`src/rtl/seg7_mux_display.sv`:
```
// seg7_mux_display: two-digit multiplexed hex display with a tear-free
// display register loaded at frame boundaries via a req/ack handshake.
module seg7_mux_display #(
    parameter logic [15:0] REFRESH_COUNT = 16'd10_000,
    parameter logic [15:0] BLANK_CYCLES  = 16'd4
) (
    input  logic       clk,
    input  logic       rst_n,
    input  logic       load_req,
    input  logic [7:0] value,
    input  logic       flag,
    input  logic       blank_lz,
    output logic       load_ack,
    output logic [6:0] seg,
    output logic       dp,
    output logic [1:0] digit_en
);

    logic [15:0] cnt_q, cnt_d;
    logic        sel_q, sel_d;
    logic [7:0]  disp_q, disp_d;
    logic        flag_q, flag_d;
    logic        lz_q, lz_d;
    logic        ack_q, ack_d;

    logic        tick;
    logic        capture;
    logic [3:0]  nib;
    logic        blank_win;
    logic        lz_hide;

    assign tick    = (cnt_q == REFRESH_COUNT - 16'd1);
    // Capture only on the digit-1 -> digit-0 transition so a frame never tears.
    assign capture = tick & sel_q & load_req;

    always_comb begin
        cnt_d  = tick ? 16'd0 : cnt_q + 16'd1;
        sel_d  = sel_q ^ tick;
        disp_d = disp_q;
        flag_d = flag_q;
        lz_d   = lz_q;
        ack_d  = capture;
        if (capture) begin
            disp_d = value;
            flag_d = flag;
            lz_d   = blank_lz;
        end
    end

    always_ff @(posedge clk or negedge rst_n) begin
        if (!rst_n) begin
            cnt_q  <= 16'd0;
            sel_q  <= 1'b0;
            disp_q <= 8'h00;
            flag_q <= 1'b0;
            lz_q   <= 1'b0;
            ack_q  <= 1'b0;
        end else begin
            cnt_q  <= cnt_d;
            sel_q  <= sel_d;
            disp_q <= disp_d;
            flag_q <= flag_d;
            lz_q   <= lz_d;
            ack_q  <= ack_d;
        end
    end

    assign nib = sel_q ? disp_q[7:4] : disp_q[3:0];

    always_comb begin
        seg = 7'h00;
        unique case (nib)
            4'h0: seg = 7'h3F;
            4'h1: seg = 7'h06;
            4'h2: seg = 7'h5B;
            4'h3: seg = 7'h4F;
            4'h4: seg = 7'h66;
            4'h5: seg = 7'h6D;
            4'h6: seg = 7'h7D;
            4'h7: seg = 7'h07;
            4'h8: seg = 7'h7F;
            4'h9: seg = 7'h6F;
            4'hA: seg = 7'h77;
            4'hB: seg = 7'h7C;
            4'hC: seg = 7'h39;
            4'hD: seg = 7'h5E;
            4'hE: seg = 7'h79;
            4'hF: seg = 7'h71;
        endcase
    end

    // Dark window at slot start keeps the previous digit from ghosting.
    assign blank_win = (cnt_q < BLANK_CYCLES);
    assign lz_hide   = sel_q & lz_q & (disp_q[7:4] == 4'h0);

    assign digit_en = (blank_win | lz_hide) ? 2'b00 :
                      (sel_q ? 2'b10 : 2'b01);
    assign dp       = ~sel_q & flag_q;
    assign load_ack = ack_q;

endmodule

```
`config.mk`:
```
export PLATFORM = asap7
export DESIGN_NAME = seg7_mux_display
export DESIGN_NICKNAME = d
export VERILOG_FILES = /design/src/rtl/seg7_mux_display.sv
export SDC_FILE = /design/constraint.sdc
export NUM_CORES = 1
export LEC_CHECK = 0
export ABC_AREA = 1
export BUFFER_PORTS_ARGS = -buffer_cell BUFx4_ASAP7_75t_R
export CAP_MARGIN = 15
export CORE_ASPECT_RATIO = 1.5
export CORE_MARGIN = 0.75
export CORE_UTILIZATION = 42
export CORNER = BC
export DETAILED_ROUTE_END_ITERATION = 10
export MAX_ROUTING_LAYER = M5
export PLACE_DENSITY = 0.72
export SLEW_MARGIN = 25
export SYNTH_ARGS = -nofsm -noshare
export SYNTH_HDL_FRONTEND = slang
export SYNTH_SLANG_ARGS = --single-unit
export TNS_END_PERCENT = 10
```
`constraint.sdc`:
```
# times in ps, capacitances in fF
create_clock -name clk -period 260 [get_ports clk]
set_input_delay 26 -clock clk [delete_from_list [all_inputs] [get_ports clk]]
set_output_delay 26 -clock clk [all_outputs]
set_load 1 [all_outputs]
```
Word level (Yosys, flattened, before mapping)
Memory sizes are Yosys's and may differ from the RTL's.
Cells that the tools add are included.
Storage, ports and cells
  memory bits (read-only): 112
  memories: 1
  flip-flop bits (word level): 28
  output and inout bits: 11
  input bits: 13
Memory list
  (no name shown): depth 16, bits a word 7, rd ports 1, clocked after memory_dff 0, wr ports 0, line 72  | unique case (nib)
Cells by class
  add/subtract/negate cells: 1
  reductions and logical operators: 1
  muxes and demuxes: 4
  equal/unequal tests: 1
  bitwise operators: 8
  order comparisons: 1
Operators with widths (number)
  adder 16 x 1 -> 16 bit, second input constant: 1
  equality test 16 x 14 -> 1 bit, second input constant: 1
  less-than comparator 16 x 3 -> 1 bit, second input constant: 1
  2-to-1 mux 16 bit: 1
  AND 1 bit: 5
  logical NOT 4 bit: 1
  2-to-1 mux 2 bit: 2
  2-to-1 mux 4 bit: 1
  NOT 1 bit: 1
  OR 1 bit: 1
  XOR 1 bit: 1

Logic depth before layout (Yosys ltp)
Gate-level depths: netlist (run 1).
  word-level depth: 4
  mapped depth: 8

Worst setup path before layout (run 1)
Ideal clock, no wire load.
  path kind: reg-to-output
  from: reg sel_q
  to: out seg[1]
  data arrival time: 173.5 ps
  stages on the path, launching flop included: 9
  path buffers: 1
  path slack: 60.5 ps
  cells stage by stage: DFFASRHQNx1 > BUFx12f > INVx8 > NAND2x2 > OAI21x1 > INVx4 > AOI21x1 > AO21x1 > NAND2x1
On the way
  cells in the longest elaborated chain, start to end: 2
RTL lines
  from (decl): line 20  | logic sel_q, sel_d;
  from (signal assigned): line 60  | sel_q <= sel_d;
  2-to-1 mux 4 bit: line 68  | assign nib = sel_q ? disp_q[7:4] : disp_q[3:0];
  memory (16 x 7 bit)
  to (decl): line 14  | output logic [6:0] seg,
Every way passes these cells.

Final worst setup path (run 1)
Same ends and word-level chain as after synthesis.

==> results of run 1 <==
metrics by stage:
stage          std cells  util, %  TNS [ps]  hold slack [ps]  instance area [um2]
4_1_cts              333     53.5         0             2.82                 34.5
6_report             338     54.3         0             2.53                 35.1
3_5_place_dp         318     51.3         0             36.0                 33.1
5_1_grt              338     54.3     -3.50            0.757                 35.1
2_1_floorplan        227        -         0             9.10                 29.2
3_3_place_gp         318     51.3         0             36.5                 33.1
kinds of logic after synthesis:
family / after synthesis
AND/OR/NAND/NOR: 89
flip-flops: 28
other: 1
AO/OA/AOI/OAI: 40
buffers and inverters: 32
XOR/XNOR: 10
placed cells by master (no fill, tap or decap), drive strengths merged, types with 9 or more instances in the layout:
cell type  netlist  final
OAI21           21     21
NOR2            23     23
NAND2           39     39
TIEHI            1     28
NAND3           15     15
XOR2             9      9
DFFASRHQN       28     28
BUF              5     44
AOI21            9      9
INV             27     27
path summary, 6_finish.rpt:
| path | startpoint | slack (ps) | end |
|---|---|---|---|
| setup reg to reg | cnt_q[5] | 40 | flag_q |
| max in group asynchronous | rst_n | 242 | cnt_q[11] |
| min in group clk | value[0] | 6 | disp_q[0] |
| hold / removal | rst_n | 3 | lz_q |
| setup / recovery | sel_q | 8 | seg[1] |
| hold reg to reg | cnt_q[0] | 36 | cnt_q[0] |
state kept, by name (all words and copies together) (netlist names):
register	count
disp_q	8
flag_q	1
load_ack	1
cnt_q	16
lz_q	1
sel_q	1
worst max-delay path, cell delays in order, from the launching register on:
cell         delay, ps
DFFASRHQNx1         48
BUFx6f              19
INVx8                8
NAND2x2             11
OAI21x1             23
INVx4               13
AOI21x1             19
AO21x1              20
NAND2x1              7
BUFx4               18
cell usage after synthesis (all sizes together):
master | instances | area share, %
XOR2 | 9 | 5.2
OAI22 | 1 | 0.52
OA21 | 3 | 1.1
DFFASRHQN | 28 | 38
INV | 27 | 4.8
NOR3 | 2 | 1.6
BUF | 5 | 2.1
OAI21 | 21 | 8.8
AO21 | 5 | 1.6
TIEHI | 1 | 0.16
AND2 | 2 | 0.63
AND4 | 3 | 1.1
AOI21 | 9 | 3.8
OA22 | 1 | 0.52
NOR2 | 23 | 7.2
NAND2 | 39 | 12
NAND3 | 15 | 8.6
OR4 | 1 | 0.36
XNOR2 | 1 | 0.57
AND3 | 4 | 1.3
layer usage:
layer	routed length [um]	vias up
M7	0	-
M6	0	0
M5	12	0
M4	20	15
M3	246	50
M2	159	1018
M1	-	740
power breakdown:
| part | total (uW) | internal (uW) | switching (uW) |
|---|---|---|---|
| registers | 92.7 | 92.7 | 0 |
| clock network | 83.1 | 33.3 | 49.8 |
| logic | 18.1 | 5.90 | 12.2 |
layout make-up:
cell class                 count  share of cell area, %
multi-input combinational    139                   44.0
sequential                    28                   30.3
timing repair buffer          40                   11.3
tap                           72                   5.99
inverter                      27                   3.91
tie                           28                   3.49
clock buffer                   4                   1.12
timing repair:
item,4_1_cts,5_1_grt
pin swaps,0,3
gates cloned,0,0
hold buffers,1,0
endpoints found under the hold margin,28,0
gates resized for setup,4,2
setup buffers,10,5
setup endpoints to repair,6,6
==> reports/results.txt, run 1 <==
Synthesis-stage register bit count -> 28
Worst-path fanout max -> 7
Most Crowded Layer GR -> M3
Drt drc -> 0
Fin nets -> 280
CTS root buf -> BUFx2
Design Power -> 194 uW
Final max-slew violation count -> 0
PwrDens -> 5530 nW/um2
Clk_skew -> 4.55 ps
DR WL/cell -> 1.30 um
M4 Use GR -> 1.19%
Synthesized area per cell -> 0.140 um2
Worst VDD drop -> 0.00265 V
Worst Path Required -> 234 ps
Core area -> 64.6 um2
Yosys cell types -> 27
Worst Path Arrival -> 226 ps
Register area share after synthesis -> 37.9%
ANT cells -> 0
Area of the multi-input gates -> 15.4 um2
Worst-Skew Late Latency -> 39 ps
First-pass GRT wire length -> 779 um
Die area -> 93.9 um2
Count of TritonRoute iterations in the first routing pass -> 2
DRT iter0 DRCs -> 39
Post-Synthesis Cells -> 200
Leakage -> 0.0207 uW
Vias in the first global route -> 1837
Largest net degree at the start of global routing -> 29
Kind of critical path -> reg2out
Simple logic cell fraction of the synthesized area -> 33.1%
Post-synthesis compound-gate area fraction -> 16.2%
Worst setup margin -> 8.14 ps
Clock transition at path regs -> 36 ps
DR vias/cell -> 5.39
CTS Buf Count -> 3
Fin. Hold Viols -> 0
DP HPWL -> 341 um
Outcome -> completed
Crit path time final -> 252 ps
Grt total ovfl -> 0
Grt M2 use -> 12.7%
Worst-Margin Slew -> 95.7 ps
Total Routed Length -> 439 um
Final setup vio count -> 0
Largest family of logic cells by synthesized area -> simple AND/OR/NAND/NOR gates
Maximum Capacitance Violations -> 0
Clk sinks -> 28
Register area -> 10.6 um2
Placer Congestion -> 0.579
CTS H-tree depth -> 1
Row count -> 36
Share of cells above drive strength 1 -> 25.2%
DR vias -> 1823
Setup crit end kind -> output port
Number of routed nets with antenna violations -> 0
# port buffers -> 23
Area grow syn2layout -> 25.3%
Slew HR -> 70.1%
Hold WC Path Type -> in2async
Synthesized area -> 28.0 um2
Ports -> 24
Max Fclk -> 3970 MHz
Global Route Usage Sum -> 8.11%
Unrepaired setup endpoints after global routing -> true
Die Height -> 11.5 um
Pre-CTS setup slack -> 30.2 ps
Filler Cell Count -> 355
Tcrit/Tclk final -> 96.9%
CP startpoint kind -> register
Adder-cell share of the synthesized area -> 0%
Yosys warnings -> 1
Die width -> 8.17 um
Xor/xnor share of the synthesized area -> 5.73%
Deepest clock path buffer count -> 2
TritonCTS clock tree -> done
Starting density of the core -> 43.4%
Reg2Reg Depth -> 7
M3 GRT Util -> 14.0%
(Power assumes the default switching activity.)
==> inputs of run 2 (changes only) <==
Settings changed: CTS_BUF_LIST set to BUFx4_ASAP7_75t_R BUFx8_ASAP7_75t_R BUFx16f_ASAP7_75t_R, HOLD_SLACK_MARGIN set to 10.0.
Clock period 260 ps to 303 ps, I/O delays scaled along.
==> reports/results.txt, run 2 (synthesized netlist as in run 1, its figures left out) <==
Slew HR -> 69.7%
Final instance area -> 34.4 um2
Number of routed nets with antenna violations -> 0
Tcrit/Tclk final -> 90.0%
Placer Congestion -> 0.602
CTS Buf Count -> 3
Fin. Hold Viols -> 0
Hold WC Path Type -> in2reg
CP startpoint kind -> register
PostCTS Resize Cnt -> 0
Grt total ovfl -> 0
Worst Path Arrival -> 242 ps
Die area -> 93.9 um2
Setup crit end kind -> output port
Most frequent cells in the layout -> 38 x NAND2x1, 28 x DFFASRHQNx1, 28 x TIEHIx1
# port buffers -> 23
Die Height -> 11.5 um
DR vias/cell -> 5.40
Crit-path slowest cell -> DFFASRHQNx1
Drt drc -> 0
Biggest regs -> cnt_q (16), disp_q (8)
Fin nets -> 277
Area of the multi-input gates -> 15.4 um2
Crit path time final -> 273 ps
First-pass GRT wire length -> 765 um
Final max-slew violation count -> 0
Crit path cell chain -> BUFx3 > INVx8 > NAND2x2 > OAI21x1 > INVx4 > AOI21x1 > AO21x1 > NAND2x1 > BUFx4
Die width -> 8.17 um
Most common cell after layout, fill and taps aside -> NAND2x1
Clk_skew -> 2.94 ps
Setup TNS -> 0 ps
Ports -> 24
Core area -> 64.6 um2
DRT iter0 DRCs -> 22
Crit path buf inv count -> 4
CTS root buf -> BUFx4
Worst VDD drop -> 0.00206 V
Share of cells above drive strength 1 -> 23.3%
Largest reg by FF count -> cnt_q
Row count -> 36
Worst-Skew Late Latency -> 41 ps
Global Route Usage Sum -> 7.98%
Unrepaired setup endpoints after global routing -> false
DP HPWL -> 337 um
Count of TritonRoute iterations in the first routing pass -> 3
Hold Slack -> 11.5 ps
Kind of critical path -> reg2out
Pre-CTS setup slack -> 42.5 ps
Clk sinks -> 28
ANT cells -> 0
Outcome -> completed
Largest net degree at the start of global routing -> 19
Worst-path fanout max -> 9
Maximum Capacitance Violations -> 0
Critical path's largest stage delay -> 45 ps
PwrDens -> 4670 nW/um2
Worst setup margin -> 30.3 ps
Worst Path Required -> 273 ps
Max reg flops -> 16
Total Routed Length -> 423 um
Final setup vio count -> 0
CTS H-tree depth -> 1
Vias in the first global route -> 1792
TritonCTS clock tree -> done
Register area -> 10.6 um2
Worst-Margin Slew -> 97.1 ps
Core Util, Final -> 53.3%
Max Fclk -> 3670 MHz
Deepest clock path buffer count -> 2
Area grow syn2layout -> 22.9%
Leakage -> 0.0189 uW
Starting density of the core -> 43.4%
Clock transition at path regs -> 19 ps
DR vias -> 1802
Kind of cell adding the most delay to the critical path -> compound AO/OA/AOI/OAI gates
Filler Cell Count -> 345
Post-DP Area -> 33.1 um2
DR WL/cell -> 1.27 um
==> run 2: timing repair <==
action                     4_1_cts  5_1_grt
hold buffers                    11        0
setup buffers                    2        0
setup endpoints to repair        4        0
hold endpoints to repair        36        0
==> run 2: final timing paths <==
path | startpoint | endpoint | slack, ps | depth (start not counted)
max | sel_q | seg[1] | 30 | 9
min | value[4] | disp_q[4] | 12 | 3
max reg2reg | cnt_q[5] | disp_q[1] | 87 | 7
min reg2reg | cnt_q[0] | cnt_q[0] | 36 | 0
max in group asynchronous | rst_n | disp_q[6] | 248 | 4
min in group asynchronous | rst_n | disp_q[7] | 16 | 3
==> run 2: report_power, final <==
group          switching [uW]  internal [uW]
clock                    38.7           24.1
sequential                  0           79.5
combinational            11.2           7.21
total                    49.9            111
==> run 2: stage by stage <==
| stage | power [uW] | cells |
|---|---|---|
| finish | 161 | 334 |
| global route | 167 | 334 |
| CTS | 162 | 334 |
| detailed placement | 97.5 | 318 |
| global placement | 97.4 | 318 |
| floorplan | 88.7 | 227 |
==> run 2: worst register-to-register path, stage by stage, from the launching register on <==
cell and delay, ps:
DFFASRHQNx1 60, NAND2x1 16, NOR2x1 12, NAND2x1 22
INVx1 16, NAND3x1 46, OAI21x1 18, NAND2x1 13
==> run 2: layout make-up <==
cell class,count,share of cell area (%)
tap,72,6.10
inverter,27,3.90
sequential,28,30.8
multi-input combinational,139,44.8
clock buffer,3,0.890
tie,28,3.56
timing repair buffer,37,9.92
==> run 2: per-layer routing <==
layer  GRT usage, %  up-vias  routed length, um
M1                -      733                  -
M2             12.7      992                154
M3             13.6       62                232
M4             1.15       15                 21
M5             2.01        0                 14
M6                -        0                  0
M7                -        -                  0
==> inputs of run 3 (changes only) <==
Settings changed: CORE_UTILIZATION 42 to 30, PLACE_DENSITY 0.72 to 0.58.
==> reports/results.txt, run 3 (synthesized netlist as in run 1, its figures left out) <==
DR WL/cell -> 1.32 um
Worst Path Arrival -> 243 ps
Die Height -> 13.3 um
Grt total ovfl -> 0
Kind of critical path -> reg2out
Final instance area -> 35.2 um2
Worst Path Required -> 273 ps
Fin. Hold Viols -> 0
Final setup vio count -> 0
Count of TritonRoute iterations in the first routing pass -> 2
Core area -> 90.9 um2
Worst-path fanout max -> 9
Ports -> 24
Outcome -> completed
First-pass GRT wire length -> 820 um
Biggest regs -> cnt_q (16), disp_q (8)
Worst setup margin -> 29.5 ps
Setup crit end kind -> output port
Global Route Usage Sum -> 6.61%
Hold WC Path Type -> in2reg
DP HPWL -> 355 um
Most frequent cells in the layout -> 38 x NAND2x1, 28 x DFFASRHQNx1, 28 x TIEHIx1
Row count -> 43
Starting density of the core -> 30.8%
Hold Slack -> 19.0 ps
Post-DP Area -> 33.5 um2
Design Power -> 180 uW
# port buffers -> 23
Maximum Capacitance Violations -> 0
Share of cells above drive strength 1 -> 24.4%
PostCTS Resize Cnt -> 0
Tcrit/Tclk final -> 90.3%
Max reg flops -> 16
Largest net degree at the start of global routing -> 21
Area grow syn2layout -> 25.8%
Worst-Margin Slew -> 98.6 ps
DR vias -> 1848
DRT iter0 DRCs -> 21
Total Routed Length -> 466 um
DR vias/cell -> 5.25
Vias in the first global route -> 1804
Fin nets -> 280
Most common cell after layout, fill and taps aside -> NAND2x1
Clk sinks -> 28
Largest reg by FF count -> cnt_q
Final max-slew violation count -> 0
Clk_skew -> 2.51 ps
Setup TNS -> 0 ps
Crit path time final -> 274 ps
Max Fclk -> 3660 MHz
PwrDens -> 5100 nW/um2
Die area -> 125 um2
TritonCTS clock tree -> done
CTS H-tree depth -> 1
Worst-Skew Late Latency -> 41 ps
Deepest clock path buffer count -> 2
Drt drc -> 0
Worst VDD drop -> 0.00201 V
Number of routed nets with antenna violations -> 0
CTS root buf -> BUFx4
CP startpoint kind -> register
Placer Congestion -> 0.575
Slew HR -> 69.2%
CTS Buf Count -> 3
Leakage -> 0.0192 uW
ANT cells -> 0
Pre-CTS setup slack -> 41.2 ps
Unrepaired setup endpoints after global routing -> false
Die width -> 9.39 um
Clock transition at path regs -> 22 ps
run 3: cell count changes in the layout (fill, tap and decap cells not counted):
cell   before  now
BUFx8       0    1
BUFx2      11   14
run 3: worst paths after layout:
check	slack, ps	end	startpoint	cells after the start
max in group asynchronous	233	cnt_q[14]	rst_n	5
min in group asynchronous	20	disp_q[6]	rst_n	4
worst min-delay path	19	disp_q[6]	value[6]	4
worst min register to register	37	cnt_q[0]	cnt_q[0]	0
worst max-delay path	29	seg[1]	sel_q	9
worst max register to register	86	disp_q[3]	cnt_q[5]	7
run 3: what timing repair did:
action / CTS / global route
setup buffers: 2 / 0
hold buffers: 14 / 0
hold endpoints to repair: 38 / 0
endpoints found under the setup margin: 4 / 0
run 3: power breakdown:
group	leakage [uW]	switching, uW	total (uW)	internal, uW
Clock	0.000381	42.0	80.9	38.8
Combinational	0.0159	11.5	19.3	7.84
Sequential	0.00289	0	79.5	79.5
Total	0.0192	53.5	180	126
run 3: through the flow:
step | instances | utilization, %
final | 352 | 38.7
after global routing | 352 | 38.7
after CTS | 352 | 38.7
after detailed placement | 332 | 36.9
after global placement | 332 | 36.9
after floorplan | 227 | -
run 3: worst max-delay path, stage by stage (launching register included):
cell	delay [ps]
DFFASRHQNx1	45
BUFx3	20
INVx8	8
NAND2x2	10
OAI21x1	33
INVx4	16
AOI21x1	18
AO21x1	24
NAND2x1	7
BUFx4	18
run 3: layout make-up:
cell class              instances  area (um2)
tie cells                      28        1.22
multi-input cells             139        15.4
well taps                      86        2.51
fillers                       478        55.7
flip-flops and latches         28        10.6
clock buffers                   4       0.481
repair buffers                 40        3.63
inverters                      27        1.34
run 3: layer usage:
layer	wire, um	GRT usage [%]	vias to the layer above	share of wire (%)
M2	177	10.6	1029	38
M7	0	-	-	0
M3	254	11.1	63	55
M1	-	-	740	-
M4	19	0.790	16	4.1
M6	0	-	0	0
M5	14	2.00	0	3.0
